<file path="src/rtl/bus_arbiter_rr.sv">
// Round-robin arbiter for a shared tristate bus; adds TURN_CYC idle cycles between grants and caps tenure at MAX_HOLD when contended.
// Latency: grant is registered 1 edge after req from idle; no backpressure, devices hold req as a level.
module bus_arbiter_rr #(
  parameter  int NREQ     = 4,
  parameter  int TURN_CYC = 1,
  parameter  int MAX_HOLD = 8,
  localparam int OW       = (NREQ > 1) ? $clog2(NREQ) : 1,
  localparam int HW       = $clog2(MAX_HOLD + 1),
  localparam int TW       = (TURN_CYC > 1) ? $clog2(TURN_CYC) : 1
) (
  input  logic            clk,
  input  logic            rst,
  input  logic [NREQ-1:0] req,
  output logic [NREQ-1:0] grant,
  output logic [OW-1:0]   owner,
  output logic            bus_busy,
  output logic            preempt
);

  typedef enum logic [1:0] {
    S_IDLE,
    S_GRANT,
    S_TURN
  } state_t;

  state_t          state, state_nxt;
  logic [OW-1:0]   last, last_nxt;
  logic [HW-1:0]   hold_cnt, hold_nxt;
  logic [TW-1:0]   turn_cnt, turn_nxt;
  logic [NREQ-1:0] grant_nxt;
  logic [OW-1:0]   owner_nxt;
  logic            busy_nxt;
  logic            preempt_nxt;

  logic            win_vld;
  logic [OW-1:0]   win_idx;
  logic [OW-1:0]   cand;
  logic [NREQ-1:0] win_onehot;
  logic            own_req;
  logic            other_req;
  logic            hold_sat;
  logic            take;
  logic            rel;

  // Search starts one past the last winner so the previous owner is considered last.
  always_comb begin
    win_vld = 1'b0;
    win_idx = '0;
    cand    = '0;
    for (int k = 0; k < NREQ; k++) begin
      cand = OW'((int'(last) + 1 + k) % NREQ);
      if (!win_vld && req[cand]) begin
        win_vld = 1'b1;
        win_idx = cand;
      end
    end
  end

  assign win_onehot = {{(NREQ-1){1'b0}}, 1'b1} << win_idx;
  // grant is one-hot on the owner while in GRANT, so it doubles as the owner mask.
  assign own_req    = |(req & grant);
  assign other_req  = |(req & ~grant);
  assign hold_sat   = (hold_cnt >= HW'(MAX_HOLD));

  always_comb begin
    state_nxt   = state;
    grant_nxt   = grant;
    owner_nxt   = owner;
    last_nxt    = last;
    hold_nxt    = hold_cnt;
    turn_nxt    = turn_cnt;
    busy_nxt    = bus_busy;
    preempt_nxt = 1'b0;
    take        = 1'b0;
    rel         = 1'b0;

    case (state)
      S_IDLE: begin
        busy_nxt = 1'b0;
        if (win_vld) begin
          take = 1'b1;
        end
      end
      S_GRANT: begin
        if (!own_req) begin
          rel = 1'b1;
        end else if (hold_sat && other_req) begin
          rel         = 1'b1;
          preempt_nxt = 1'b1;
        end else if (!hold_sat) begin
          hold_nxt = hold_cnt + HW'(1);
        end
      end
      S_TURN: begin
        if (turn_cnt != '0) begin
          turn_nxt = turn_cnt - TW'(1);
        end else if (win_vld) begin
          take = 1'b1;
        end else begin
          state_nxt = S_IDLE;
          busy_nxt  = 1'b0;
        end
      end
      default: begin
        state_nxt = S_IDLE;
        grant_nxt = '0;
        busy_nxt  = 1'b0;
      end
    endcase

    if (take) begin
      state_nxt = S_GRANT;
      grant_nxt = win_onehot;
      owner_nxt = win_idx;
      last_nxt  = win_idx;
      hold_nxt  = HW'(1);
      busy_nxt  = 1'b1;
    end

    if (rel) begin
      state_nxt = S_TURN;
      grant_nxt = '0;
      turn_nxt  = TW'(TURN_CYC - 1);
      busy_nxt  = 1'b1;
    end
  end

  always_ff @(posedge clk) begin
    if (rst) begin
      state    <= S_IDLE;
      grant    <= '0;
      owner    <= '0;
      last     <= OW'(NREQ - 1);
      hold_cnt <= '0;
      turn_cnt <= '0;
      bus_busy <= 1'b0;
      preempt  <= 1'b0;
    end else begin
      state    <= state_nxt;
      grant    <= grant_nxt;
      owner    <= owner_nxt;
      last     <= last_nxt;
      hold_cnt <= hold_nxt;
      turn_cnt <= turn_nxt;
      bus_busy <= busy_nxt;
      preempt  <= preempt_nxt;
    end
  end

endmodule

</file>
<file path="config.mk">
export PLATFORM = ihp-sg13g2
export DESIGN_NAME = bus_arbiter_rr
export DESIGN_NICKNAME = d
export VERILOG_FILES = /design/src/rtl/bus_arbiter_rr.sv
export SDC_FILE = /design/constraint.sdc
export NUM_CORES = 1
export LEC_CHECK = 0
export ABC_CLOCK_PERIOD_IN_PS = 800
export BUFFER_PORTS_ARGS = -buffer_cell sg13g2_buf_2
export CORE_UTILIZATION = 33
export CTS_CLUSTER_DIAMETER = 200
export DETAILED_ROUTE_END_ITERATION = 16
export SYNTH_ARGS = -nofsm -noshare
export SYNTH_HDL_FRONTEND = slang
export SYNTH_SLANG_ARGS = --single-unit
</file>
<file path="constraint.sdc">
create_clock -name clk -period 0.8 [get_ports clk]
set_input_delay 0 -clock clk [delete_from_list [all_inputs] [get_ports clk]]
set_output_delay 0 -clock clk [all_outputs]
set_load 0.05 [all_outputs]
</file>
==> metrics.txt <==
status complete, but fails checks; failing checks setup timing; Final ANT Viol Nets 0; Total Die Area 10590 um2; Setup Crit Path Kind reg2reg; final cell count without fillers 155; post-route cell area 2132 um2; total power 1884 uW; total iterations of the first detailed-routing run 4; Cells on Worst Hold Path 6; Final setup viols 12; HP Class in2reg; fillers 262; Post-Synthesis Cells 92; GPL Wtd Cong 0.4466; syn avg cell area 16.55 um2; P_leak 0.1457 uW; n_taps 0; CP max stage delay 0.20 ns; yosys warns 1; number of global-route vias before repair 834; routed wl Metal3 1161 um; CTS tree built; initial antenna violation count 0; Area after DPL 1918 um2; hpwl dp 2193 um; DRC 0; area added between synthesis and finish 40.05%; via count 817; Synth Register Bits 16; Initial Util 35.25%; Distinct cells, synth 30; WL Metal2 1674 um; Final period util 114.4%; final slew viol count 0; slowest library cell on the worst path dfrbpq_2; mapped cell area 1522 um2; CP bufs+invs 1; delay-heaviest family, CP compound AO/OA/AOI/OAI gates; pwr dens 883.8 nW/um2; FF-to-FF setup slack -0.11 ns; instance count on the critical path 6; most common cell after layout, fill and taps aside buf_2; setup ws final -0.1149 ns; CTS sink count 16; share of cells above drive strength 1 33.55%; vias per cell 5.271; Seq/Total Area, Yosys 51.49%; cell chain of the critical path nand2b_1 > nand4_1 > buf_2 > a21oi_2 > o21ai_1 > a21oi_1; worst path arrival time 0.97 ns; Avg WL per Cell 18.63 um; Slew @ Worst Pin 0.2103 ns; Worst R2R Path Depth 6; register area 794.7 um2; RSZ-0062 raised after global routing yes; Overall Global Routing Usage 4.324%; minimum clock period 0.9149 ns; max-cap violation count 0; core footprint 4318 um2; TritonCTS buffer count 5; worst hold slack 0.2250 ns; most frequent cells in the layout 24 x buf_2, 23 x buf_1, 16 x tiehi; diodes inserted 0; htree depth 2; Placed Cells 141; Slew HR 91.61%; maximum clock path buffer count 2; # port buffers 13; total wire length 2888 um; Die Y 102.9 um; CP Max Fanout 4; die width 102.9 um; largest net degree at the start of global routing 8; Setup Skew 0.005173 ns; Metal4 wire length 52 um; Iter 0 DRT Violations 44; WP data required 0.86 ns; GR Overflow Total 0; Multi-input gate area 758.4 um2; crit path capture type register; Final nets 160; I/O Pins 14; first-pass GRT wire length 4838 um; maximum vdd ir drop 0.006439 V; clk slew on worst S/H paths 0.05 ns; clock latency on the worst-skew pair 0.19 ns; dpl ws -0.1470 ns; pins over their fanout limit 0; Site Rows 17; root buf cell buf_2; Startpoint Class register; fmax 1093 MHz; Hold Violations, Final 0
[kinds of logic after synthesis]
| logic type | count (synthesis) | synth area share [%] |
|---|---|---|
| AND/OR/NAND/NOR | 46 | 29.80 |
| AO/OA/AOI/OAI | 21 | 13.82 |
| flip-flops | 16 | 51.49 |
| buffers and inverters | 6 | 2.503 |
| XOR/XNOR | 2 | 1.907 |
| other | 1 | 0.4768 |
[sequential cells by signal, indices dropped and copies added, names as in the netlist]
name / count
bus_busy: 1
last: 2
owner: 2
grant: 4
preempt: 1
state: 2
hold_cnt: 4
[where the power goes]
group	internal, uW	switching (uW)
Sequential	1150	25.5
Clock	165	188
Combinational	154	205
[Yosys cell counts (all sizes together)]
| library cell | instances | share of area, % |
|---|---|---|
| a22oi | 3 | 2.1 |
| a221oi | 1 | 0.95 |
| nand4 | 1 | 0.72 |
| a21o | 1 | 0.83 |
| nor2b | 4 | 2.6 |
| nor3 | 7 | 4.6 |
| or2 | 2 | 1.3 |
| nand3b | 2 | 1.7 |
| or3 | 1 | 0.83 |
| xnor2 | 2 | 1.9 |
| dfrbpq | 16 | 51 |
| nor4 | 3 | 3.6 |
| a21oi | 9 | 5.7 |
| inv | 4 | 1.4 |
| nand2b | 8 | 5.1 |
| tiehi | 1 | 0.48 |
| and2 | 1 | 0.72 |
| o21ai | 7 | 4.2 |
| buf | 2 | 1.1 |
| nor2 | 9 | 4.3 |
| nand2 | 6 | 2.9 |
| nand3 | 1 | 0.60 |
| and3 | 1 | 0.83 |
[worst reg2reg max path: cells and delay by family (launching register included)]
family	cells	stage delay [ns]
flip-flops	1	0.20
AO/OA/AOI/OAI	3	0.30
buffers and inverters	1	0.11
AND/OR/NAND/NOR	2	0.18
[layout make-up]
type | count | area share, %
Multi-Input combinational cell | 69 | 35.57
Inverter | 4 | 1.106
Timing Repair Buffer | 42 | 17.45
Tie cell | 16 | 5.447
Clock buffer | 8 | 3.149
Sequential cell | 16 | 37.28
[layer usage]
layer   global-route usage (%)  vias to the layer above  part of all wire [%]
Metal4                       0                        0                   1.8
Metal1                       -                      439                     -
Metal3                   5.866                       16                    40
Metal2                   12.32                      362                    58
Metal5                       0                        -                     0
[metrics by stage]
stage          util [%]  setup TNS (ns)
5_1_grt           49.37          -1.888
3_3_place_gp      44.41         -0.7804
6_report          49.37         -0.9139
3_5_place_dp      44.41         -0.8839
4_1_cts           47.69         -0.8291
2_1_floorplan         -         -0.7338
[worst paths after layout]
check | from | endpoint
setup / recovery | grant[1] | grant[2]
hold / removal | req[2] | grant[0]
setup reg to reg | grant[1] | grant[2]
hold reg to reg | owner[1] | owner[1]
[what timing repair did]
item / 4_1_cts / 5_1_grt
hold buffers: 1 / 0
endpoints found under the setup margin: 14 / 16
gates resized for setup: 8 / 11
setup buffers: 3 / 3
pin swaps: 7 / 9
endpoints found under the hold margin: 4 / 0
No activity file was read; power rests on OpenSTA's default activity.
